**config.mk**
```make
export PLATFORM = asap7
export DESIGN_NAME = exception_sequencer_flat
export DESIGN_NICKNAME = d
export VERILOG_FILES = /design/src/rtl/exception_sequencer_if.sv /design/src/rtl/exception_sequencer.sv /design/src/flat_wrapper.sv
export SDC_FILE = /design/constraint.sdc
export NUM_CORES = 1
export LEC_CHECK = 0
export ABC_AREA = 1
export BUFFER_PORTS_ARGS = -buffer_cell BUFx2_ASAP7_75t_R
export CAP_MARGIN = 25
export CORE_UTILIZATION = 46
export CORNER = TC
export CTS_BUF_LIST = BUFx8_ASAP7_75t_R BUFx16f_ASAP7_75t_R
export CTS_CLUSTER_SIZE = 30
export DETAILED_ROUTE_END_ITERATION = 7
export PLACE_DENSITY = 0.76
export SKIP_LAST_GASP = 1
export SLEW_MARGIN = 20
export SYNTH_ARGS = -nofsm -noshare
export SYNTH_HDL_FRONTEND = slang
export SYNTH_SLANG_ARGS = --single-unit
export TNS_END_PERCENT = 10
```
**constraint.sdc**
```tcl
# times in ps, capacitances in fF
create_clock -name clk -period 270 [get_ports clk]
set_input_delay 27 -clock clk [delete_from_list [all_inputs] [get_ports clk]]
set_output_delay 27 -clock clk [all_outputs]
set_load 3 [all_outputs]
```
**src/rtl/exception_sequencer_if.sv**
```systemverilog
// +----------------------------------------------------------------------------+
// | exception_sequencer_if                                                     |
// | Control-unit / memory / register-file side bus of the exception sequencer. |
// | Rev 1.0 - initial release                                                  |
// +----------------------------------------------------------------------------+
`default_nettype none

interface exception_sequencer_if #(
    parameter int N_CAUSES = 4,
    parameter int ADDR_W   = 32
);
    logic                exc_valid;
    logic [N_CAUSES-1:0] exc_cause;
    logic [ADDR_W-1:0]   pc_in;
    logic [7:0]          mem_rdata;
    logic                rte;
    logic                mem_rd;
    logic [ADDR_W-1:0]   mem_addr;
    logic                epc_we;
    logic [ADDR_W-1:0]   epc_out;
    logic                pc_we;
    logic [ADDR_W-1:0]   pc_out;
    logic                busy;
    logic                done;
    logic                exc_lost;
    logic [N_CAUSES-1:0] cause_o;

    modport master (
        output exc_valid, exc_cause, pc_in, mem_rdata, rte,
        input  mem_rd, mem_addr, epc_we, epc_out, pc_we, pc_out,
               busy, done, exc_lost, cause_o
    );

    modport slave (
        input  exc_valid, exc_cause, pc_in, mem_rdata, rte,
        output mem_rd, mem_addr, epc_we, epc_out, pc_we, pc_out,
               busy, done, exc_lost, cause_o
    );
endinterface

`default_nettype wire

```
**src/rtl/exception_sequencer.sv**
```systemverilog
// +----------------------------------------------------------------------------+
// | exception_sequencer                                                        |
// | Prioritised multi-cycle exception entry: save EPC, fetch the handler byte  |
// | from the vector table, load PC. Optional cause register: EXC_CAUSE_REG_EN. |
// | Rev 1.0 - initial release                                                  |
// +----------------------------------------------------------------------------+
`default_nettype none

module exception_sequencer #(
    parameter int N_CAUSES  = 4,
    parameter int ADDR_W    = 32,
    parameter int VEC_BASE  = 253,
    parameter int PC_OFFSET = 4,
    parameter int MEM_LAT   = 1
) (
    input  wire logic               clk,
    input  wire logic               reset,
    exception_sequencer_if.slave    bus
);
    localparam int c_IDX_W = (N_CAUSES > 1) ? $clog2(N_CAUSES) : 1;
    localparam int c_CNT_W = (MEM_LAT > 1) ? $clog2(MEM_LAT) : 1;

    typedef enum logic [2:0] {
        S_IDLE = 3'd0,
        S_SAVE = 3'd1,
        S_RD   = 3'd2,
        S_WAIT = 3'd3,
        S_LOAD = 3'd4
    } state_t;

    state_t               r_state;
    state_t               w_next;
    logic [c_IDX_W-1:0]   r_idx;
    logic [c_IDX_W-1:0]   w_idx;
    logic [c_CNT_W-1:0]   r_cnt;
    logic [ADDR_W-1:0]    r_epc;
    logic [ADDR_W-1:0]    r_addr;
    logic [ADDR_W-1:0]    r_pc_out;
    logic                 r_lost;
    logic                 w_take;
    logic                 w_last_wait;

    assign w_take      = bus.exc_valid && (bus.exc_cause != '0);
    assign w_last_wait = (r_state == S_WAIT) && (r_cnt == '0);

    // Lowest set bit wins: scan from the top so the last hit is the lowest index.
    always_comb begin
        w_idx = '0;
        for (int i = N_CAUSES - 1; i >= 0; i--) begin
            if (bus.exc_cause[i]) begin
                w_idx = c_IDX_W'(i);
            end
        end
    end

    always_comb begin
        w_next     = r_state;
        bus.epc_we = 1'b0;
        bus.mem_rd = 1'b0;
        bus.pc_we  = 1'b0;
        bus.done   = 1'b0;
        case (r_state)
            S_IDLE: begin
                if (w_take) begin
                    w_next = S_SAVE;
                end
            end
            S_SAVE: begin
                bus.epc_we = 1'b1;
                w_next     = S_RD;
            end
            S_RD: begin
                bus.mem_rd = 1'b1;
                w_next     = S_WAIT;
            end
            S_WAIT: begin
                if (r_cnt == '0) begin
                    w_next = S_LOAD;
                end
            end
            S_LOAD: begin
                bus.pc_we = 1'b1;
                bus.done  = 1'b1;
                w_next    = S_IDLE;
            end
            default: w_next = S_IDLE;
        endcase
    end

    always_ff @(posedge clk) begin
        if (reset) begin
            r_state  <= S_IDLE;
            r_idx    <= '0;
            r_cnt    <= '0;
            r_epc    <= '0;
            r_addr   <= '0;
            r_pc_out <= '0;
            r_lost   <= 1'b0;
        end else begin
            r_state <= w_next;
            // EPC is formed at accept so epc_out is already valid in the SAVE cycle.
            if (r_state == S_IDLE && w_take) begin
                r_idx <= w_idx;
                r_epc <= bus.pc_in - ADDR_W'(PC_OFFSET);
            end
            if (r_state == S_SAVE) begin
                r_addr <= ADDR_W'(VEC_BASE) + ADDR_W'(r_idx);
            end
            if (r_state == S_RD) begin
                r_cnt <= c_CNT_W'(MEM_LAT - 1);
            end else if (r_state == S_WAIT && r_cnt != '0) begin
                r_cnt <= r_cnt - c_CNT_W'(1);
            end
            if (w_last_wait) begin
                r_pc_out <= ADDR_W'(bus.mem_rdata);
            end
            if (r_state != S_IDLE && w_take) begin
                r_lost <= 1'b1;
            end
        end
    end

    assign bus.busy     = (r_state != S_IDLE);
    assign bus.epc_out  = r_epc;
    assign bus.mem_addr = r_addr;
    assign bus.pc_out   = r_pc_out;
    assign bus.exc_lost = r_lost;

`ifdef EXC_CAUSE_REG_EN
    logic [N_CAUSES-1:0] r_cause;

    // SAVE has priority over rte; rte is only honoured while idle.
    always_ff @(posedge clk) begin
        if (reset) begin
            r_cause <= '0;
        end else if (r_state == S_SAVE) begin
            r_cause <= N_CAUSES'(1) << r_idx;
        end else if (r_state == S_IDLE && bus.rte) begin
            r_cause <= '0;
        end
    end

    assign bus.cause_o = r_cause;
`else
    logic w_unused_rte;

    assign w_unused_rte = bus.rte;
    assign bus.cause_o  = '0;
`endif

endmodule

`default_nettype wire

```
**src/flat_wrapper.sv**
```systemverilog
// flat-port wrapper written by rule: the top's interface ports become plain ports
module exception_sequencer_flat 
#(
    parameter int N_CAUSES  = 4,
    parameter int ADDR_W    = 32,
    parameter int VEC_BASE  = 253,
    parameter int PC_OFFSET = 4,
    parameter int MEM_LAT   = 1
)
  (clk, reset, bus_exc_valid, bus_exc_cause, bus_pc_in, bus_mem_rdata, bus_rte, bus_mem_rd, bus_mem_addr, bus_epc_we, bus_epc_out, bus_pc_we, bus_pc_out, bus_busy, bus_done, bus_exc_lost, bus_cause_o);
  exception_sequencer_if #(.N_CAUSES(N_CAUSES), .ADDR_W(ADDR_W)) bus_i ();
  input  wire logic clk;
  input  wire logic reset;
  input wire logic [$bits(bus_i.exc_valid)-1:0] bus_exc_valid;
  input wire logic [$bits(bus_i.exc_cause)-1:0] bus_exc_cause;
  input wire logic [$bits(bus_i.pc_in)-1:0] bus_pc_in;
  input wire logic [$bits(bus_i.mem_rdata)-1:0] bus_mem_rdata;
  input wire logic [$bits(bus_i.rte)-1:0] bus_rte;
  output wire logic [$bits(bus_i.mem_rd)-1:0] bus_mem_rd;
  output wire logic [$bits(bus_i.mem_addr)-1:0] bus_mem_addr;
  output wire logic [$bits(bus_i.epc_we)-1:0] bus_epc_we;
  output wire logic [$bits(bus_i.epc_out)-1:0] bus_epc_out;
  output wire logic [$bits(bus_i.pc_we)-1:0] bus_pc_we;
  output wire logic [$bits(bus_i.pc_out)-1:0] bus_pc_out;
  output wire logic [$bits(bus_i.busy)-1:0] bus_busy;
  output wire logic [$bits(bus_i.done)-1:0] bus_done;
  output wire logic [$bits(bus_i.exc_lost)-1:0] bus_exc_lost;
  output wire logic [$bits(bus_i.cause_o)-1:0] bus_cause_o;
  assign bus_i.exc_valid = bus_exc_valid;
  assign bus_i.exc_cause = bus_exc_cause;
  assign bus_i.pc_in = bus_pc_in;
  assign bus_i.mem_rdata = bus_mem_rdata;
  assign bus_i.rte = bus_rte;
  assign bus_mem_rd = bus_i.mem_rd;
  assign bus_mem_addr = bus_i.mem_addr;
  assign bus_epc_we = bus_i.epc_we;
  assign bus_epc_out = bus_i.epc_out;
  assign bus_pc_we = bus_i.pc_we;
  assign bus_pc_out = bus_i.pc_out;
  assign bus_busy = bus_i.busy;
  assign bus_done = bus_i.done;
  assign bus_exc_lost = bus_i.exc_lost;
  assign bus_cause_o = bus_i.cause_o;
  exception_sequencer #(.N_CAUSES(N_CAUSES), .ADDR_W(ADDR_W), .VEC_BASE(VEC_BASE), .PC_OFFSET(PC_OFFSET), .MEM_LAT(MEM_LAT)) u_core (.clk(clk), .reset(reset), .bus(bus_i));
endmodule
```
==> results.json, run 1 <==
{
  "area_growth_pct": 17.0,
  "syn-cell-area_um2": 49.2,
  "ant_nets": 0,
  "hp-class": "in2reg",
  "clk_path_buf_depth": 2,
  "max_slew_margin_pct": 54.3,
  "tns_ps": 0,
  "r2r_cells": 6,
  "min_to": "u_core.bus.epc_out[31]",
  "cp.arrival_ps": 288,
  "powerDensity_mw_per_mm2": 11500,
  "cts_resized": 0,
  "routed_wl_um": 980,
  "hold_depth": 3,
  "cts_num_sinks": 51,
  "worstMarginPinSlew_ps": 146,
  "ys_ff_latch": 51,
  "mostFrequentLayoutCell": "BUFx2",
  "drive_gt1_share_pct": 34.3,
  "die_area_um2": 152,
  "fin_crit_sh_pct": 92.4,
  "r2r_slack_ps": 21,
  "final-max-slew-violation-count": 0,
  "vias_per_cell": 5.82,
  "grt_pass1_wl_um": 1550,
  "status": "finished, final reports clean",
  "numCtsBuffers": 5,
  "holdBufCountCts": 3,
  "cts_setup_buffers": 0,
  "skew_ps": 3.11,
  "fin_nets": 578,
  "post-route-drc-count": 0,
  "dp_hpwl_um": 807,
  "synth_top_area_share_pct": 30.2,
  "gr-usage-all-layers_pct": 7.82,
  "fillCellCount": 558,
  "wl_per_cell_um": 1.62,
  "die_w_um": 12.3,
  "antennaDiodeCount": 0,
  "clock_latency_ps": 51,
  "ys_warn_count": 1,
  "critPathKind": "reg2reg",
  "cap_violations": 0,
  "row_count": 37,
  "worstReg2RegStart": "u_core.r_state[2]",
  "crit_required_ps": 309,
  "yosysSeqAreaShare_pct": 30.2,
  "r2r-end": "u_core.bus.epc_out[19]",
  "cts_tree": "built",
  "rsz0062_at_grt": "false",
  "async_flop_share_pct": 0,
  "core_area_um2": 102,
  "io_buffer_count": 101,
  "clk_pin_slew_worst_paths_ps": 20,
  "end_kind": "flip-flop",
  "setup_viol": 0,
  "die_h_um": 12.3,
  "peakVddDrop_v": 0.00484,
  "initial_core_util_pct": 48.0,
  "num_io_pins": 154,
  "crit_fanout": 45,
  "min_from": "bus_pc_in[31]",
  "finish.utilization_pct": 56.2,
  "start_kind": "flip-flop",
  "p_leak_nw": 45.0,
  "first_pass_iters": 2,
  "synth-main-ff-cell": "DFFHQNx1",
  "htreeDepth": 2,
  "finalHoldViolations": 0,
  "grt_max_degree": 46,
  "final_cell_mix": "BUFx2 (104), INVx1 (65), TIELOx1 (51), DFFHQNx1 (51), NOR2x1 (46)",
  "post-route-min-period_ps": 249,
  "synth.avg_cell_area_um2": 0.113,
  "yosys-top-cells-area": "DFFHQNx1 (30%), BUFx2 (9.3%), AOI21x1 (8.8%)",
  "yosysTopAreaCell": "DFFHQNx1",
  "synthCells": 437,
  "max_freq_ghz": 4.01,
  "ys_types": 31,
  "root_buffer": "BUFx8",
  "vias": 3523,
  "grt_pass1_vias": 3576,
  "grt_overflow": 0,
  "gp_congestion": 0.522,
  "drtIter0Drc": 32
}
==> logic make-up after synthesis <==
family	count (synthesis)	share of synthesized area (%)
compound gates	105	22.7
xor+xnor	11	3.59
buf+inv	141	18.1
flops	51	30.2
other cells	1	0.0889
simple gates	128	25.4
==> registers in the layout (all words and copies together) (netlist names) <==
name                 cells
u_core.bus.epc_out      32
u_core.bus.mem_addr      4
u_core.r_idx             2
u_core.r_state           3
u_core.bus.pc_out        8
u_core.bus.exc_lost      1
u_core.r_cnt             1
==> worst max-delay path, cell delays in order (launching register included) <==
cell and delay (ps):
DFFHQNx1 72, AND3x4 39, INVx5 10, NOR2x2 18
INVx6 28, AO21x1 40, AOI21x1 14
==> through the flow <==
| step | hold slack [ps] | area (um2) | std cells | worst slack (ps) | power (mW) |
|---|---|---|---|---|---|
| floorplan | 29.4 | 51.4 | 487 | 42.1 | 0.459 |
| global placement | 52.8 | 55.5 | 594 | 33.1 | 0.491 |
| detailed placement | 53.5 | 55.5 | 594 | 29.1 | 0.494 |
| CTS | 0.151 | 57.6 | 605 | 25.8 | 0.669 |
| global route | 0.650 | 57.6 | 605 | 11.7 | 0.687 |
| finish | 1.11 | 57.6 | 605 | 20.5 | 0.664 |
==> layer usage <==
layer	GRT usage (%)	vias to the layer above	wire (um)
M1	-	1442	-
M2	15.3	1765	336
M3	15.3	227	449
M4	3.97	89	112
M5	3.91	0	82
M6	0	0	0
M7	0	-	0
==> report_power, final <==
part	internal, mW	leakage, nW	switching (mW)
clock	0.0940	1.99	0.0849
sequential	0.260	11.4	0.0135
combinational	0.0836	31.6	0.128
==> worst max path at each step <==
stage,from,to,depth (start not counted)
after CTS,u_core.r_state[0],bus_epc_we,3
final,u_core.r_state[2],u_core.bus.epc_out[19],6
after global routing,u_core.r_state[2],u_core.bus.epc_out[16],6
after global placement,u_core.r_state[2],u_core.bus.epc_out[22],6
after floorplan,u_core.r_state[0],u_core.bus.pc_out[7],6
after detailed placement,u_core.r_state[2],u_core.bus.epc_out[21],6
==> final cells by class <==
| class | count | area, um2 | area share [%] |
|---|---|---|---|
| well taps | 74 | 2.16 | 3.75 |
| inverters | 70 | 3.24 | 5.62 |
| clock inverters | 2 | 0.642 | 1.11 |
| multi-input cells | 244 | 25.4 | 44.1 |
| flip-flops and latches | 51 | 14.9 | 25.8 |
| clock buffers | 6 | 1.20 | 2.08 |
| repair buffers | 107 | 7.84 | 13.6 |
| tie cells | 51 | 2.23 | 3.88 |
==> cells in the mapped netlist (2+ instances only) <==
master,n
OAI21x1,5
NAND2x1,44
DFFHQNx1,51
OA21x2,26
AOI21x1,37
OA211x2,8
BUFx6f,3
INVx1,65
BUFx2,63
BUFx3,4
AND3x1,7
INVx2,3
NOR2x2,3
XNOR2x2,3
NOR2x1,46
NAND3x1,7
OR3x1,2
NOR3x1,3
XOR2x2,8
AND4x1,2
NAND2x2,3
AND2x2,8
AO21x1,28
Power figures use the tool's default switching activity.
==> run 2, diff against run 1 <==
--- a/config.mk
+++ b/config.mk
@@ -5,7 +5,6 @@
 export SDC_FILE = /design/constraint.sdc
 export NUM_CORES = 1
 export LEC_CHECK = 0
-export ABC_AREA = 1
 export BUFFER_PORTS_ARGS = -buffer_cell BUFx2_ASAP7_75t_R
 export CAP_MARGIN = 25
 export CORE_UTILIZATION = 46
@@ -13,7 +12,7 @@
 export CTS_BUF_LIST = BUFx8_ASAP7_75t_R BUFx16f_ASAP7_75t_R
 export CTS_CLUSTER_SIZE = 30
 export DETAILED_ROUTE_END_ITERATION = 7
-export PLACE_DENSITY = 0.76
+export PLACE_DENSITY_LB_ADDON = 0.3
 export SKIP_LAST_GASP = 1
 export SLEW_MARGIN = 20
 export SYNTH_ARGS = -nofsm -noshare
==> results.json, run 2 <==
{
  "fin_nets": 529,
  "critPathKind": "reg2out",
  "ant_nets": 0,
  "vias": 3505,
  "post-route-drc-count": 0,
  "num_io_pins": 154,
  "yosysTopAreaCell": "DFFHQNx1",
  "switching_share_pct": 31.3,
  "ys_types": 30,
  "die_h_um": 12.1,
  "post-route-min-period_ps": 263,
  "clk_pin_slew_worst_paths_ps": 20,
  "gr-usage-all-layers_pct": 8.16,
  "largest_reg_flops": 32,
  "regArea_um2": 14.9,
  "syn-cell-area_um2": 46.5,
  "place_ws_ps": 12.1,
  "numCtsBuffers": 5,
  "p_comb_share_pct": 29.6,
  "row_count": 36,
  "place_area_um2": 53.6,
  "yosysMostFrequentCell": "BUFx2",
  "skew_ps": 2.77,
  "p_leak_nw": 44.2,
  "synthCells": 382,
  "seqPwrFrac_pct": 42.3,
  "powerDensity_mw_per_mm2": 11100,
  "finalHoldViolations": 0,
  "start_kind": "flip-flop",
  "cap_violations": 0,
  "cts_num_sinks": 51,
  "drive_gt1_share_pct": 43.4,
  "fin_crit_sh_pct": 97.3,
  "ys_ff_latch": 51,
  "final-max-slew-violation-count": 0,
  "routed_wl_um": 999,
  "hp-class": "in2reg",
  "rsz0062_at_grt": "false",
  "worstMarginPinSlew_ps": 99.7,
  "peakVddDrop_v": 0.00418,
  "m2_length_um": 368,
  "root_buffer": "BUFx8",
  "fin_area_um2": 55.7,
  "pwr-share-clk_pct": 28.2,
  "antennaDiodeCount": 0,
  "synth.avg_cell_area_um2": 0.122,
  "cp.arrival_ps": 236,
  "ys_warn_count": 1,
  "hold_ws_ps": 3.83,
  "io_buffer_count": 101,
  "async_flop_share_pct": 0,
  "switchingPower_mw": 0.194,
  "max_slew_margin_pct": 68.8,
  "drtIter0Drc": 53,
  "grt_pass1_wl_um": 1590,
  "synth-main-ff-cell": "DFFHQNx1",
  "crit_fanout": 5,
  "mostFrequentLayoutCell": "BUFx2",
  "yosys-top-cells-area": "DFFHQNx1 (32%), BUFx2 (11%), OA31x2 (8.5%)",
  "routed-wl-m3_um": 458,
  "grt_pass1_vias": 3511,
  "gp_congestion": 0.530,
  "vias_per_cell": 6.33,
  "top_layer": "M5",
  "setup_ws_ps": 7.26,
  "tns_ps": 0,
  "grt_max_degree": 27,
  "clk_path_buf_depth": 2,
  "wl_per_cell_um": 1.80,
  "fillCellCount": 584,
  "status": "finished, final reports clean",
  "yosysSeqAreaShare_pct": 32.0,
  "htreeDepth": 2,
  "dp_hpwl_um": 788,
  "m4WireLength_um": 101,
  "end_kind": "primary output",
  "area_growth_pct": 19.8,
  "multiInputGateArea_um2": 23.3,
  "die_area_um2": 145,
  "cts_tree": "built",
  "grt_overflow": 0,
  "core_area_um2": 97.1,
  "ys_top_cells_by_count": "BUFx2 (71), INVx1 (59), DFFHQNx1 (51), OA21x2 (23)",
  "max_freq_ghz": 3.81,
  "die_w_um": 12.1,
  "clock_latency_ps": 50,
  "final_cell_mix": "BUFx2 (101), INVx1 (58), TIELOx1 (51), DFFHQNx1 (51), OA21x2 (23)",
  "first_pass_iters": 3,
  "setup_viol": 0,
  "initial_core_util_pct": 47.9,
  "synth_top_area_share_pct": 32.0,
  "crit_required_ps": 243,
  "power.internal_mw": 0.425
}
-- run 2: cell count changes after synthesis, moves of 17 or more --
cell	before	now
NOR2x1	46	8
OR4x1	0	17
NAND2x1	44	20
AO21x1	28	8
OA31x2	0	18
AOI21x1	37	5
-- run 2: logic make-up (layout without fill, tap and decap cells) --
logic type             Yosys count  after routing  synth area share [%]
other                            1             51                0.0941
AO/OA/AOI/OAI                   95             95                  28.7
buffers and inverters          135            185                  17.8
AND/OR/NAND/NOR                 93             93                  19.0
XOR/XNOR                         7              7                  2.42
flip-flops                      51             51                  32.0
-- run 2: critical path, stage by stage, from the launching register on --
cell	delay, ps
DFFHQNx1	57
BUFx3	26
INVx1	16
OR3x1	41
INVx2	18
BUFx2	27
-- run 2: per-layer routing --
| layer | global-route usage (%) | vias to the layer above |
|---|---|---|
| M1 | - | 1389 |
| M2 | 17.4 | 1779 |
| M3 | 15.9 | 248 |
| M4 | 3.12 | 89 |
| M5 | 3.48 | 0 |
| M6 | 0 | 0 |
| M7 | 0 | - |
-- run 2: power groups by stage --
stage / logic, mW / clock network [mW] / registers (mW)
floorplan: 0.140 / 0 / 0.270
global placement: 0.178 / 0 / 0.270
detailed placement: 0.179 / 0 / 0.271
CTS: 0.181 / 0.177 / 0.262
global route: 0.192 / 0.182 / 0.262
finish: 0.183 / 0.174 / 0.262
-- run 2: repair_timing --
action                                  4_1_cts  5_1_grt
setup buffers                                 2        3
endpoints found under the setup margin        1        1
resized for setup                             1        0
pin swaps                                     0        0
hold buffers                                  0        0
-- run 2: path summary, 6_finish.rpt --
path / from / to / slack [ps] / depth (start not counted)
worst max register to register: u_core.r_state[1] / u_core.bus.epc_out[25] / 19 / 5
worst min-delay path: bus_exc_cause[1] / u_core.r_idx[1] / 4 / 3
worst min register to register: u_core.bus.epc_out[6] / u_core.bus.epc_out[6] / 58 / 1
worst max-delay path: u_core.r_state[2] / bus_epc_we / 7 / 5
-- run 2: area by class of cell --
class                           count  area share [%]
Clock inverter                      2           0.707
Timing Repair Buffer              118            16.1
Tap cell                           72            3.77
Sequential cell                    51            26.7
Inverter                           59            4.66
Clock buffer                        6            2.15
Tie cell                           51            4.01
Multi-Input combinational cell    195            41.9
-- run 2: through the flow --
step,util [%],instances,total power [mW]
finish,57.3,554,0.619
global route,57.3,554,0.637
CTS,57.0,551,0.620
detailed placement,55.2,541,0.450
global placement,55.2,541,0.448
floorplan,-,432,0.410
==> run 3, diff against run 2 <==
--- a/config.mk
+++ b/config.mk
@@ -12,7 +12,7 @@
 export CTS_BUF_LIST = BUFx8_ASAP7_75t_R BUFx16f_ASAP7_75t_R
 export CTS_CLUSTER_SIZE = 30
 export DETAILED_ROUTE_END_ITERATION = 7
-export PLACE_DENSITY_LB_ADDON = 0.3
+export PLACE_DENSITY = 0.86
 export SKIP_LAST_GASP = 1
 export SLEW_MARGIN = 20
 export SYNTH_ARGS = -nofsm -noshare
==> results.json, run 3 (synthesis gave the netlist of run 2 again) <==
{
  "status": "finished, final reports clean",
  "cp_num_buf_inv": 4,
  "drtIter0Drc": 71,
  "cap_violations": 0,
  "place_inst": 546,
  "peakVddDrop_v": 0.00430,
  "root_buffer": "BUFx8",
  "rsz0062_at_grt": "false",
  "crit_fanout": 5,
  "place_area_um2": 54.1,
  "cp_slowest_cell": "DFFHQNx1",
  "clock_latency_ps": 49,
  "fin_nets": 530,
  "fin_area_um2": 55.4,
  "vias_per_cell": 6.38,
  "dp_hpwl_um": 824,
  "gr-usage-all-layers_pct": 8.10,
  "final_cell_mix": "BUFx2 (101), INVx1 (58), TIELOx1 (51), DFFHQNx1 (51), OA21x2 (23)",
  "numCtsBuffers": 5,
  "crit_required_ps": 243,
  "area_growth_pct": 19.3,
  "wl_per_cell_um": 1.80,
  "num_io_pins": 154,
  "hp-class": "in2reg",
  "grt_pass1_vias": 3445,
  "grt_overflow": 0,
  "mostFrequentLayoutCell": "BUFx2",
  "cts_num_sinks": 51,
  "holdBufCountCts": 0,
  "cpLargestDelayFamily": "buffers and inverters",
  "drive_gt1_share_pct": 43.5,
  "powerDensity_mw_per_mm2": 10900,
  "finalHoldViolations": 0,
  "die_area_um2": 145,
  "row_count": 36,
  "ant_nets": 0,
  "worst_path_largest_cell_delay_ps": 55,
  "clk_path_buf_depth": 2,
  "cp.arrival_ps": 233,
  "grt_pass1_wl_um": 1570,
  "end_kind": "primary output",
  "initial_core_util_pct": 47.9,
  "cts_tree": "built",
  "worstMarginPinSlew_ps": 87.2,
  "critPathKind": "reg2out",
  "die_w_um": 12.1,
  "max_freq_ghz": 3.85,
  "clk_pin_slew_worst_paths_ps": 20,
  "skew_ps": 2.61,
  "largest_reg_flops": 32,
  "start_kind": "flip-flop",
  "fin_crit_sh_pct": 96.2,
  "m4WireLength_um": 115,
  "place_ws_ps": 26.2,
  "io_buffer_count": 101,
  "setup_ws_ps": 10.1,
  "layoutNonFillerInstCount": 555,
  "post-route-drc-count": 0,
  "final-max-slew-violation-count": 0,
  "setup_viol": 0,
  "core_area_um2": 97.1,
  "routed-wl-m3_um": 468,
  "die_h_um": 12.1,
  "fin_total_pwr_mw": 0.605,
  "max_slew_margin_pct": 72.8,
  "grt_max_degree": 28,
  "vias": 3542,
  "post-route-min-period_ps": 260,
  "gp_congestion": 0.544,
  "first_pass_iters": 3,
  "htreeDepth": 2,
  "p_leak_nw": 44.0,
  "m2_length_um": 353,
  "crit_chain": "BUFx3 > INVx1 > OR3x1 > INVx2 > BUFx2",
  "tns_ps": 0,
  "antennaDiodeCount": 0,
  "routed_wl_um": 1000
}
## run 3: cell types whose count changed in the layout (fill, tap and decap cells not counted)
cell          delta
BUFx16f          -1
BUFx6f           +1
BUFx8            +1
CKINVDCx5p33     -1
INVx6            +1
## run 3: cell type report
| type | instances | area, um2 |
|---|---|---|
| tie cells | 51 | 2.23 |
| repair buffers | 119 | 9.11 |
| fillers | 522 | 41.7 |
| well taps | 72 | 2.10 |
| clock inverters | 2 | 0.190 |
| clock buffers | 6 | 1.05 |
| inverters | 59 | 2.60 |
| flip-flops and latches | 51 | 14.9 |
| multi-input cells | 195 | 23.3 |
## run 3: final timing paths
| path | start | end | slack (ps) | cells past startpoint |
|---|---|---|---|---|
| setup / recovery | u_core.r_state[1] | bus_epc_we | 10 | 5 |
| hold / removal | bus_pc_in[23] | u_core.bus.epc_out[23] | 2 | 3 |
| setup reg to reg | u_core.r_state[1] | u_core.bus.epc_out[13] | 31 | 5 |
| hold reg to reg | u_core.bus.epc_out[5] | u_core.bus.epc_out[5] | 59 | 1 |
## run 3: timing repair
item	4_1_cts	5_1_grt
gates resized for setup	1	0
gates cloned	0	0
endpoints found under the setup margin	1	1
setup buffers	0	1
## run 3: worst register-to-register path, stage delays in order, from the launching register on
cell and delay [ps]:
DFFHQNx1 55, AND3x1 40, AND3x1 41, BUFx6f 37, OA21x2 34, OA21x2 21
## run 3: through the flow
step                      util (%)  hold WS [ps]
final                         57.1          1.98
after global routing          57.1          3.95
after CTS                     57.0          3.08
after detailed placement      55.7          57.8
after global placement        55.7          58.8
after floorplan                  -          34.3
## run 3: metal layers
| layer | GRT usage (%) | part of all wire (%) |
|---|---|---|
| M7 | 0 | 0 |
| M6 | 0 | 0 |
| M5 | 3.11 | 6.3 |
| M4 | 3.45 | 12 |
| M3 | 16.2 | 47 |
| M2 | 16.7 | 35 |
## run 3: where the power goes
part	switching, mW	internal (mW)
clock network	0.0784	0.0801
logic	0.104	0.0806
registers	0.00907	0.252
